[src/rtl/iroh_mem_pkg.sv]
// Shared types and constants for the internal_mem initiator path.
// Address/data widths match the internal_mem port.
package iroh_mem_pkg;

   localparam int ADDR_W           = 8;
   localparam int DATA_W           = 16;
   localparam int MAX_READ_LATENCY = 4;

   typedef enum logic [2:0] {
      IDLE,
      WRITE,
      RD_ISSUE,
      RD_WAIT,
      RD_RESP
   } mreq_state_t;

endpackage

[src/rtl/mem_requester.sv]
// Initiator for internal_mem: single writes and 1..16 word read bursts,
// with a backpressured response channel.
module mem_requester
   import iroh_mem_pkg::*;
#(
   parameter int ADDR_W       = iroh_mem_pkg::ADDR_W,
   parameter int DATA_W       = iroh_mem_pkg::DATA_W,
   parameter int READ_LATENCY = 1
) (
   input  logic              clk,
   input  logic              rst,
   input  logic              req_valid,
   output logic              req_ready,
   input  logic              req_write,
   input  logic [ADDR_W-1:0] req_addr,
   input  logic [3:0]        req_len,
   input  logic [DATA_W-1:0] req_wdata,
   output logic              wr_done,
   output logic              rsp_valid,
   input  logic              rsp_ready,
   output logic [DATA_W-1:0] rsp_data,
   output logic              rsp_last,
   output logic [ADDR_W-1:0] mem_addr,
   output logic              mem_enable,
   output logic              mem_wEnable,
   output logic [DATA_W-1:0] mem_newWord,
   input  logic [DATA_W-1:0] mem_wordOut
);

   localparam int LAT_W = $clog2(MAX_READ_LATENCY);
   localparam logic [LAT_W-1:0] LAT_INIT = LAT_W'(READ_LATENCY - 1);

   mreq_state_t       state_q;
   logic [ADDR_W-1:0] cur_addr_q;
   logic [3:0]        remain_q;
   logic [LAT_W-1:0]  lat_cnt_q;
   logic              wr_done_q;
   logic              rsp_valid_q;
   logic [DATA_W-1:0] rsp_data_q;
   logic              rsp_last_q;
   logic [ADDR_W-1:0] mem_addr_q;
   logic              mem_enable_q;
   logic              mem_wEnable_q;
   logic [DATA_W-1:0] mem_newWord_q;

   assign req_ready   = (state_q == IDLE) && !rst;
   assign wr_done     = wr_done_q;
   assign rsp_valid   = rsp_valid_q;
   assign rsp_data    = rsp_data_q;
   assign rsp_last    = rsp_last_q;
   assign mem_addr    = mem_addr_q;
   assign mem_enable  = mem_enable_q;
   assign mem_wEnable = mem_wEnable_q;
   assign mem_newWord = mem_newWord_q;

   // Pin values for each cycle are set on the edge that enters the state.
   always_ff @(posedge clk or posedge rst) begin
      if (rst) begin
         state_q       <= IDLE;
         cur_addr_q    <= '0;
         remain_q      <= '0;
         lat_cnt_q     <= '0;
         wr_done_q     <= 1'b0;
         rsp_valid_q   <= 1'b0;
         rsp_data_q    <= '0;
         rsp_last_q    <= 1'b0;
         mem_addr_q    <= '0;
         mem_enable_q  <= 1'b0;
         mem_wEnable_q <= 1'b0;
         mem_newWord_q <= '0;
      end else begin
         unique case (state_q)
            IDLE: begin
               if (req_valid) begin
                  cur_addr_q   <= req_addr;
                  mem_addr_q   <= req_addr;
                  mem_enable_q <= 1'b1;
                  if (req_write) begin
                     remain_q      <= '0;
                     mem_wEnable_q <= 1'b1;
                     mem_newWord_q <= req_wdata;
                     wr_done_q     <= 1'b1;
                     state_q       <= WRITE;
                  end else begin
                     remain_q <= req_len;
                     state_q  <= RD_ISSUE;
                  end
               end
            end
            WRITE: begin
               mem_enable_q  <= 1'b0;
               mem_wEnable_q <= 1'b0;
               wr_done_q     <= 1'b0;
               state_q       <= IDLE;
            end
            RD_ISSUE: begin
               mem_enable_q <= 1'b0;
               lat_cnt_q    <= LAT_INIT;
               state_q      <= RD_WAIT;
            end
            RD_WAIT: begin
               if (lat_cnt_q == '0) begin
                  rsp_data_q  <= mem_wordOut;
                  rsp_valid_q <= 1'b1;
                  rsp_last_q  <= (remain_q == '0);
                  state_q     <= RD_RESP;
               end else begin
                  lat_cnt_q <= lat_cnt_q - 1'b1;
               end
            end
            RD_RESP: begin
               if (rsp_ready) begin
                  rsp_valid_q <= 1'b0;
                  rsp_last_q  <= 1'b0;
                  if (remain_q == '0) begin
                     state_q <= IDLE;
                  end else begin
                     remain_q     <= remain_q - 1'b1;
                     cur_addr_q   <= cur_addr_q + 1'b1;
                     mem_addr_q   <= cur_addr_q + 1'b1;
                     mem_enable_q <= 1'b1;
                     state_q      <= RD_ISSUE;
                  end
               end
            end
            default: state_q <= IDLE;
         endcase
      end
   end

endmodule

[config.mk]
export PLATFORM = ihp-sg13g2
export DESIGN_NAME = mem_requester
export DESIGN_NICKNAME = d
export VERILOG_FILES = /design/src/rtl/iroh_mem_pkg.sv /design/src/rtl/mem_requester.sv
export SDC_FILE = /design/constraint.sdc
export NUM_CORES = 1
export LEC_CHECK = 0
export BUFFER_PORTS_ARGS = -buffer_cell sg13g2_buf_2
export CORE_MARGIN = 25
export CORE_UTILIZATION = 28
export DETAILED_ROUTE_END_ITERATION = 10
export SYNTH_ARGS = -nofsm -noshare
export SYNTH_HDL_FRONTEND = slang
export SYNTH_SLANG_ARGS = --single-unit
[constraint.sdc]
create_clock -name clk -period 1.1 [get_ports clk]
set_input_delay 0.055 -clock clk [delete_from_list [all_inputs] [get_ports clk]]
set_output_delay 0.055 -clock clk [all_outputs]
set_load 0.05 [all_outputs]
==> results.md, run 1 <==
| Quantity | Reported | Unit |
| --- | --- | --- |
| Status | finished, final reports clean | - |
| Comb power frac | 41.7 | % |
| DPL Wire Length | 8130 | um |
| Area inside the core boundary | 14920 | um2 |
| Yosys synthesis warning count | 1 | - |
| Cell variety after synth | 29 | - |
| Clock period minus worst slack | 1.025 | ns |
| Global-route track usage on Metal4 | 0 | % |
| Cells taking the most area after synthesis | sg13g2_dfrbpq_1 (60%), sg13g2_mux2_1 (13%), sg13g2_o21ai_1 (4.4%), sg13g2_a21oi_1 (2.9%), sg13g2_buf_8 (2.7%) | - |
| Placement row count | 32 | - |
| Wire per inst | 28.35 | um |
| Number of search-and-repair iterations in the first detailed-routing pass | 4 | - |
| List of cells traversed by the critical path | or4_1, nand4_1, nand2_2, buf_8, buf_1, a22oi_1 | - |
| Drc violations | 0 | - |
| Area added between synthesis and finish | 40.71 | % |
| Nets | 417 | - |
| Sequential fraction of design power | 49.3 | % |
| Switching share of power | 35.61 | % |
| Via count | 2003 | - |
| Largest area contributor in the netlist | sg13g2_dfrbpq_1 | - |
| Via count normalized by instance count | 5.370 | - |
| Pins over their fanout limit | 0 | - |
| Initial antenna violation count | 0 | - |
| Via count of the first global-routing pass | 2081 | - |
| Min Hold Slack | 0.02012 | ns |
| Die footprint | 30320 | um2 |
| Switching power of the nets | 3.074 | mW |
| Clock tree from TritonCTS | built | - |
| Clk sink count | 53 | - |
| Max Buffers Root-to-Sink | 2 | - |
| Maximum Capacitance Violations | 0 | - |
| Clock buffers created by TritonCTS | 9 | - |
| Pin count of the biggest net entering global routing | 9 | - |
| Number of design-rule violations left by the first detailed-router iteration | 102 | - |
| Top fanout value on the critical path | 8 | - |
| Total number of H-tree levels | 3 | - |
| Maximum operating frequency | 976.0 | MHz |
| Cell area after synthesis | 4315 | um2 |
| Power Density | 1422 | nW/um2 |
| Inserted tap cell count | 0 | - |
| Kind of critical path | flip-flop to flip-flop | - |
| Grt Metal2 use | 12.24 | % |
| Average size of a mapped cell | 21.57 | um2 |
| Arrival time at the worst endpoint | 1.13 | ns |
| Cell chosen for the clock root | sg13g2_buf_4 | - |
| Portion of the post-synthesis area used by sequential elements | 60.18 | % |
| Fin Setup TNS | 0 | ns |
| Metal3 track utilization from global routing | 6.901 | % |
| Number of hold violations in the final report | 0 | - |
| Worst vdd ir | 15590 | uV |
| Endpoint kind of the worst setup timing path | flip-flop | - |
| Fraction of final layout cells sized beyond drive strength 1 | 34.05 | % |
| Die Ht | 174.1 | um |
| Yosys top cell area share | 60.18 | % |
| Pint | 5.558 | mW |
| Fin util | 40.69 | % |
| Clock latency on the worst-skew pair | 0.24 | ns |
| GRT Total Usage | 4.636 | % |
| Synth Net Count | 249 | - |
| Tightest slew margin relative to the limit | 91.38 | % |
| CP required | 1.21 | ns |
| Final worst path period share | 93.14 | % |
| Measured slew at the worst slew-check pin | 0.2160 | ns |
| Pins over their slew limit | 0 | - |
| Final setup violation count | 0 | - |
| Slowest-stage cell, CP | sg13g2_or4_1 | - |
| Hold WC Path Type | primary input to flip-flop | - |
| Port-buffer cells | 94 | - |
| Number of antenna-violating nets in the routed design | 0 | - |
| Clk pwr share | 9.0 | % |
| Worst Setup Start Kind | flip-flop | - |
| Leakage power summed over all cells | 593.2 | nW |
| Overflow after GRT | 0 | - |
| Synthesis-stage register bit count | 53 | - |
| Global placement routability congestion | 0.5151 | - |
| Initial standard-cell utilization of the core | 28.92 | % |
| Top-level I/O count | 95 | - |
| Global-route wire length before repair | 15510 | um |
| Most congested layer reported by global routing | Metal2 | - |
| Slowest cell delay on critical path | 0.22 | ns |
| Clock slew at reported path FFs | 0.05 | ns |
| Unrepaired setup endpoints after global routing | true | - |
| Final wirelength | 10570 | um |
| Number of diodes | 0 | - |
| Final worst clock skew | 0.004064 | ns |
| Cell count after synthesis | 200 | - |
| Horiz. Die Dim | 174.1 | um |
==> logic make-up (layout without fill, tap and decap cells) <==
group / count (synthesis) / count (layout) / synth area share, %
mux: 32 / 32 / 13.46
buf+inv: 20 / 193 / 5.425
xor+xnor: 1 / 1 / 0.3364
simple gates: 48 / 48 / 10.30
compound gates: 46 / 46 / 10.30
flops: 53 / 53 / 60.18
==> cell type report <==
class / count / area [um2]
Fill cell: 926 / 8851
Sequential cell: 53 / 2611
Timing Repair Buffer: 170 / 1758
Multi-Input combinational cell: 127 / 1486
Clock buffer: 13 / 159.7
Inverter: 7 / 39.92
Clock inverter: 3 / 16.33
==> metrics by stage <==
stage | total power, mW | setup WS (ns) | std cells | area [um2]
finish | 8.632 | 0.07544 | 373 | 6071
global route | 9.107 | -0.02737 | 373 | 6071
CTS | 8.595 | 0.01112 | 354 | 5861
detailed placement | 7.748 | 0.009623 | 310 | 5236
global placement | 7.683 | 0.05258 | 310 | 5236
floorplan | 6.690 | 0.01747 | 200 | 4322
==> what timing repair did <==
action,CTS,global route
setup buffers,1,13
hold endpoints to repair,27,6
pin swaps,1,5
gates cloned,0,0
endpoints found under the setup margin,1,42
hold buffers,27,6
gates resized for setup,0,8
==> cells in the mapped netlist, drive strengths merged <==
cell type	number
inv	7
dfrbpq	53
o21ai	21
a21oi	14
nand2b	3
nor2b	2
nand4	4
nor4	1
and3	2
or3	1
nor2	11
nand3	6
xnor2	1
or4	1
and4	1
a22oi	7
nor3	2
and2	3
nand2	10
a21o	4
mux2	32
buf	13
nand3b	1
==> flip-flops by register name, indices dropped and copies added (netlist names) <==
signal       count
lat_cnt_q        2
mem_addr         8
mem_newWord     16
rsp_last         1
mem_enable       1
mem_wEnable      1
remain_q         4
rsp_valid        1
rsp_data        16
state_q          3
==> power by group through the flow <==
| stage | registers, mW | clock network [mW] | logic [mW] |
|---|---|---|---|
| 3_3_place_gp | 4.26 | 0 | 3.42 |
| 3_5_place_dp | 4.29 | 0 | 3.46 |
| 6_report | 4.25 | 0.777 | 3.60 |
| 5_1_grt | 4.35 | 0.896 | 3.86 |
| 2_1_floorplan | 5.47 | 0 | 1.22 |
| 4_1_cts | 4.25 | 0.812 | 3.53 |
==> final timing paths <==
kind                        startpoint             end  slack (ns)  cells past startpoint
setup / recovery           remain_q[2]     mem_addr[1]        0.08                      6
hold / removal              req_len[2]     remain_q[2]        0.02                      3
setup reg to reg           remain_q[2]     mem_addr[1]        0.08                      6
hold reg to reg            mem_addr[2]     mem_addr[2]        0.30                      2
max in group asynchronous          rst     mem_addr[0]        0.62                      4
min in group asynchronous          rst  mem_newWord[1]        0.08                      2
==> routing by layer <==
| layer | part of all wire [%] | routed length [um] |
|---|---|---|
| Metal2 | 57 | 6051 |
| Metal5 | 0 | 0 |
| Metal4 | 1.2 | 131 |
| Metal3 | 42 | 4389 |
==> cells in the final DEF (no fill, tap or decap), drive strengths merged, types with 2 or more instances in the layout <==
cell,count
nand2b,3
buf,150
and2,3
nor2,11
and3,2
nand3,6
nand2,10
inv,10
nor3,2
nor2b,2
a22oi,7
a21o,4
a21oi,14
nand4,4
mux2,32
o21ai,21
dlygate4sd3,33
dfrbpq,53
==> worst max-delay path: cells and delay by family (launching register included) <==
kind	cells	cell delay (ns)
DFF	1	0.20
buffers and inverters	2	0.18
and+or+nand+nor	3	0.44
AOI/OAI and AO/OA	1	0.08
Power figures use the tool's default switching activity.
==> inputs of run 2 (changes only) <==
- CORE_UTILIZATION: 28 -> 42
- PLACE_DENSITY: not set -> 0.73
==> run 2 against run 1 <==
  * Global-route usage is 1.1 points higher
  * Sequential power barely moved
  * Total power fell by 0.64%
  * Critical path type unchanged
  * Critical endpoint is now mem_newWord[2]
  * Largest cell class unchanged
==> results.md, run 2 (synthesis gave the netlist of run 1 again) <==
| Quantity | Reported | Unit |
| --- | --- | --- |
| Highest-count cells in the layout ignoring fill and taps | sg13g2_buf_2 (97), sg13g2_dfrbpq_1 (46), sg13g2_buf_1 (33), sg13g2_mux2_1 (32), sg13g2_dlygate4sd3_1 (25) | - |
| Final instance count without filler cells | 358 | - |
| Fraction of final layout cells sized beyond drive strength 1 | 34.64 | % |
| Area added between synthesis and finish | 36.33 | % |
| Max Buffers Root-to-Sink | 2 | - |
| Area inside the core boundary | 9907 | um2 |
| Clock buffers created by TritonCTS | 9 | - |
| Total number of H-tree levels | 3 | - |
| Min Hold Slack | 0.01049 | ns |
| Unrepaired setup endpoints after global routing | true | - |
| Register area | 2609 | um2 |
| Number of fill cells | 517 | - |
| Slowest cell delay on critical path | 0.23 | ns |
| Clock latency on the worst-skew pair | 0.24 | ns |
| Clock period minus worst slack | 1.056 | ns |
| Final wirelength | 9955 | um |
| Post-Place Cells | 308 | - |
| Maximum operating frequency | 946.6 | MHz |
| Tightest slew margin relative to the limit | 90.46 | % |
| Arrival time at the worst endpoint | 1.18 | ns |
| GRT Total Usage | 5.688 | % |
| Initial standard-cell utilization of the core | 43.55 | % |
| Final worst path period share | 96.03 | % |
| Wire per inst | 27.81 | um |
| Pin count of the biggest net entering global routing | 9 | - |
| Nets | 402 | - |
| Worst Setup Start Kind | flip-flop | - |
| Die Ht | 151.4 | um |
| Via count of the first global-routing pass | 2082 | - |
| Slowest-stage cell, CP | sg13g2_dfrbpq_2 | - |
| Number of diodes | 0 | - |
| Kind of critical path | flip-flop to flip-flop | - |
| Via count | 2034 | - |
| Multi-input logic area | 1491 | um2 |
| Top-level I/O count | 95 | - |
| Top fanout value on the critical path | 8 | - |
| Number of design-rule violations left by the first detailed-router iteration | 70 | - |
| DPL Wire Length | 7629 | um |
| Clock slew at reported path FFs | 0.06 | ns |
| Setup slack of the worst register-to-register path | 0.04 | ns |
| Final non-filler cell area | 5882 | um2 |
| Power Density | 1458 | nW/um2 |
| Placed Instance Area | 5200 | um2 |
| Endpoint kind of the worst setup timing path | flip-flop | - |
| Number of antenna-violating nets in the routed design | 0 | - |
| Final worst clock skew | 0.007260 | ns |
| Final setup violation count | 0 | - |
| Placement row count | 26 | - |
| Via count normalized by instance count | 5.682 | - |
| Port-buffer cells | 94 | - |
| Drc violations | 0 | - |
| Fin util | 59.38 | % |
| Die footprint | 22910 | um2 |
| Pins over their slew limit | 0 | - |
| Pins over their fanout limit | 0 | - |
| Number of search-and-repair iterations in the first detailed-routing pass | 6 | - |
| Clk sink count | 53 | - |
| Horiz. Die Dim | 151.4 | um |
| Inserted tap cell count | 0 | - |
| CP required | 1.22 | ns |
| Measured slew at the worst slew-check pin | 0.2393 | ns |
| Status | finished, final reports clean | - |
| Clock tree from TritonCTS | built | - |
| Maximum Capacitance Violations | 0 | - |
| Initial antenna violation count | 0 | - |
| Global-route wire length before repair | 14490 | um |
| Global placement routability congestion | 0.5446 | - |
| Worst vdd ir | 11800 | uV |
| Hold WC Path Type | primary input to flip-flop | - |
| Most common library cell in the layout ignoring fill and taps | sg13g2_buf_2 | - |
| Leakage power summed over all cells | 293.7 | nW |
| List of cells traversed by the critical path | buf_1, nor2_2, and3_1, buf_4, mux2_1 | - |
| Number of hold violations in the final report | 0 | - |
| Cell chosen for the clock root | sg13g2_buf_4 | - |
| Overflow after GRT | 0 | - |
run 2: changes by cell type in the layout (fill, tap and decap cells not counted):
cell | previous run | this run
sg13g2_and2_1 | 3 | 1
sg13g2_and2_2 | 0 | 2
sg13g2_buf_1 | 36 | 33
sg13g2_buf_2 | 102 | 97
sg13g2_buf_4 | 10 | 12
sg13g2_buf_8 | 2 | 1
sg13g2_dfrbpq_1 | 45 | 46
sg13g2_dfrbpq_2 | 8 | 7
sg13g2_dlygate4sd3_1 | 33 | 25
sg13g2_nor2_1 | 10 | 9
sg13g2_nor2_2 | 1 | 2
sg13g2_or3_1 | 0 | 1
sg13g2_or3_2 | 1 | 0
run 2: power breakdown:
part | internal (mW) | switching, mW
logic | 1.29 | 2.25
clock network | 0.351 | 0.432
registers | 3.86 | 0.396
total | 5.50 | 3.08
run 2: worst paths after layout:
check | from | endpoint | depth (start not counted)
worst min register to register | rsp_last | rsp_last | 2
min in group asynchronous | rst | mem_newWord[6] | 2
worst min-delay path | mem_wordOut[4] | rsp_data[4] | 2
worst max register to register | state_q[1] | mem_newWord[2] | 5
worst max-delay path | state_q[1] | mem_newWord[2] | 5
max in group asynchronous | rst | mem_newWord[9] | 4
run 2: per-layer routing:
layer   wire length, um  global-route usage (%)
Metal5                0                       0
Metal4              229                       0
Metal3             4824                   9.828
Metal2             4901                   13.27
run 2: area by class of cell:
| type | instances | share of cell area [%] |
|---|---|---|
| Timing Repair Buffer | 155 | 26.62 |
| Inverter | 7 | 0.6786 |
| Sequential cell | 53 | 44.36 |
| Clock buffer | 13 | 2.714 |
| Multi-Input combinational cell | 127 | 25.35 |
| Clock inverter | 3 | 0.2776 |
run 2: critical path: cells and delay by family, from the launching register on:
family | cells | cell delay (ns)
buf+inv | 2 | 0.25
flops | 1 | 0.23
mux | 1 | 0.18
simple gates | 2 | 0.28
run 2: stage by stage:
stage,setup TNS [ns],worst slack (ns),power (mW)
after floorplan,0,0.01747,6.690
after global placement,0,0.03131,7.620
after detailed placement,-0.04483,-0.04260,7.691
after CTS,0,0.006403,8.493
after global routing,-0.008397,-0.008397,9.009
final,0,0.04363,8.577
run 2: timing repair:
action | in CTS | in global routing
setup endpoints to repair | 11 | 36
endpoints found under the hold margin | 5 | 20
pin swaps | 1 | 2
resized for setup | 2 | 9
hold buffers | 5 | 20
setup buffers | 2 | 7
==> inputs of run 3 (changes only) <==
- BUFFER_PORTS_ARGS: -buffer_cell sg13g2_buf_2 -> -buffer_cell sg13g2_buf_1
- REMOVE_ABC_BUFFERS: not set -> 1
==> run 3 against run 2 <==
  * Via count is 4.0% lower
  * Sequential share of layout area is 2.8 points higher
  * Clock skew is 0.0020 ns lower
  * Die area stayed put
  * Final cell count is 3.4% lower
  * Critical endpoint is now remain_q[3]
  * Largest power group unchanged
  * Highest routed layer unchanged
==> results.md, run 3 (synthesis gave the netlist of run 1 again) <==
| Quantity | Reported | Unit |
| --- | --- | --- |
| Status | finished, final reports clean | - |
| Inserted tap cell count | 0 | - |
| Metal2 Wirelength | 5184 | um |
| Port-buffer cells | 94 | - |
| Multi-input logic area | 1486 | um2 |
| Leakage power summed over all cells | 300.7 | nW |
| Horiz. Die Dim | 151.4 | um |
| Startpoint of the tightest hold check path | req_wdata[15] | - |
| Final WS setup | 0.03489 | ns |
| Reg2Reg Capture Point | remain_q[3] | - |
| Area inside the core boundary | 9907 | um2 |
| Die footprint | 22910 | um2 |
| Global placement routability congestion | 0.5421 | - |
| Initial antenna violation count | 0 | - |
| List of cells traversed by the critical path | nor2_2, nand4_1, and2_1, o21ai_1, o21ai_1 | - |
| Final worst path period share | 96.83 | % |
| Number of diodes | 0 | - |
| Worst Setup Start Kind | flip-flop | - |
| Via count of the first global-routing pass | 2008 | - |
| Clock buffers created by TritonCTS | 9 | - |
| Highest-count cells in the layout ignoring fill and taps | sg13g2_buf_1 (122), sg13g2_dfrbpq_1 (50), sg13g2_mux2_1 (32), sg13g2_o21ai_1 (21), sg13g2_a21oi_1 (14) | - |
| Crit Reg-Reg Startpoint | state_q[0] | - |
| Number of cells traversed by the worst register-to-register path | 5 | - |
| Via count | 1952 | - |
| DPL Wire Length | 7576 | um |
| Number of antenna-violating nets in the routed design | 0 | - |
| Maximum Capacitance Violations | 0 | - |
| Kind of critical path | flip-flop to flip-flop | - |
| Cell mode on critical path | sg13g2_o21ai_1 | - |
| Clk sink count | 53 | - |
| Slowest cell delay on critical path | 0.22 | ns |
| Clock latency on the worst-skew pair | 0.23 | ns |
| Setup slack of the worst register-to-register path | 0.03 | ns |
| Number of hold violations in the final report | 0 | - |
| Cell chosen for the clock root | sg13g2_buf_4 | - |
| Global-route wire length before repair | 13950 | um |
| Tightest slew margin relative to the limit | 90.22 | % |
| Wire length on Metal3 | 4369 | um |
| Slowest-stage cell, CP | sg13g2_dfrbpq_2 | - |
| Clock slew at reported path FFs | 0.05 | ns |
| Max Buffers Root-to-Sink | 2 | - |
| Power Density | 1495 | nW/um2 |
| Initial standard-cell utilization of the core | 43.55 | % |
| Total power | 8.245 | mW |
| Worst vdd ir | 10180 | uV |
| Maximum operating frequency | 938.9 | MHz |
| Register area | 2602 | um2 |
| Endpoint kind of the worst setup timing path | flip-flop | - |
| Top delay family on crit path | simple AND/OR/NAND/NOR gates | - |
| Clock period minus worst slack | 1.065 | ns |
| GRT Total Usage | 5.471 | % |
| Final setup violation count | 0 | - |
| Worst Hold Endpoint | mem_newWord[15] | - |
| Total number of H-tree levels | 3 | - |
| Via count normalized by instance count | 5.642 | - |
| Number of fill cells | 561 | - |
| Pins over their slew limit | 0 | - |
| Wire per inst | 27.87 | um |
| WP buf/inv | 0 | - |
| Top-level I/O count | 95 | - |
| Hold depth | 2 | - |
| Pre-CTS setup slack | 0.02187 | ns |
| Total length of routed Metal4 wires | 89 | um |
| Unrepaired setup endpoints after global routing | true | - |
| Placement row count | 26 | - |
| Fraction of final layout cells sized beyond drive strength 1 | 8.092 | % |
| Drc violations | 0 | - |
| Fin Setup TNS | 0 | ns |
| Die Ht | 151.4 | um |
| Measured slew at the worst slew-check pin | 0.2452 | ns |
| Number of design-rule violations left by the first detailed-router iteration | 83 | - |
| Number of search-and-repair iterations in the first detailed-routing pass | 4 | - |
| Pins over their fanout limit | 0 | - |
| Hold WC Path Type | primary input to flip-flop | - |
| Top fanout value on the critical path | 7 | - |
| Final wirelength | 9644 | um |
| Arrival time at the worst endpoint | 1.18 | ns |
| Nets | 394 | - |
| Area added between synthesis and finish | 27.84 | % |
| Final worst clock skew | 0.005302 | ns |
| CP required | 1.21 | ns |
| Pin count of the biggest net entering global routing | 9 | - |
| Overflow after GRT | 0 | - |
| Most common library cell in the layout ignoring fill and taps | sg13g2_buf_1 | - |
| Clock tree from TritonCTS | built | - |
run 3: repair_timing:
| action | CTS | global route |
|---|---|---|
| pin swaps | 1 | 3 |
| resized for setup | 0 | 6 |
| setup endpoints to repair | 1 | 35 |
| setup buffers | 0 | 12 |
| hold buffers | 6 | 7 |
| endpoints found under the hold margin | 6 | 7 |
run 3: metrics by stage:
step,util (%),instances,instance area (um2),hold slack [ns]
floorplan,-,187,4119,0.1376
global placement,51.03,309,5055,0.2440
detailed placement,51.03,309,5055,0.2461
CTS,53.50,327,5300,0.0008819
global route,55.68,346,5516,0.0007262
finish,55.68,346,5516,0.01415
run 3: report_power, final:
group | switching [mW] | internal [mW]
sequential | 0.346 | 3.85
clock | 0.397 | 0.310
combinational | 2.27 | 1.07
run 3: area by class of cell:
| type | count | area share [%] |
|---|---|---|
| clock buffer | 9 | 2.368 |
| clock inverter | 3 | 0.2961 |
| inverter | 7 | 0.6908 |
| sequential | 53 | 47.17 |
| timing repair buffer | 147 | 22.53 |
| multi-input combinational | 127 | 26.94 |
run 3: worst max path at each step:
stage                      from            to  depth (start not counted)
floorplan                   rst  lat_cnt_q[0]                          1
global placement     state_q[1]   mem_addr[7]                          6
detailed placement   state_q[1]   mem_addr[6]                          6
CTS                 remain_q[1]   mem_addr[6]                          6
global route         state_q[0]   mem_addr[0]                          5
finish               state_q[0]   remain_q[3]                          5
run 3: metal layers:
layer | vias up | GRT usage (%) | share of wire (%)
Metal5 | - | 0 | 0
Metal4 | 0 | 0 | 0.92
Metal3 | 23 | 9.005 | 45
Metal2 | 886 | 13.35 | 54
Metal1 | 1043 | - | -
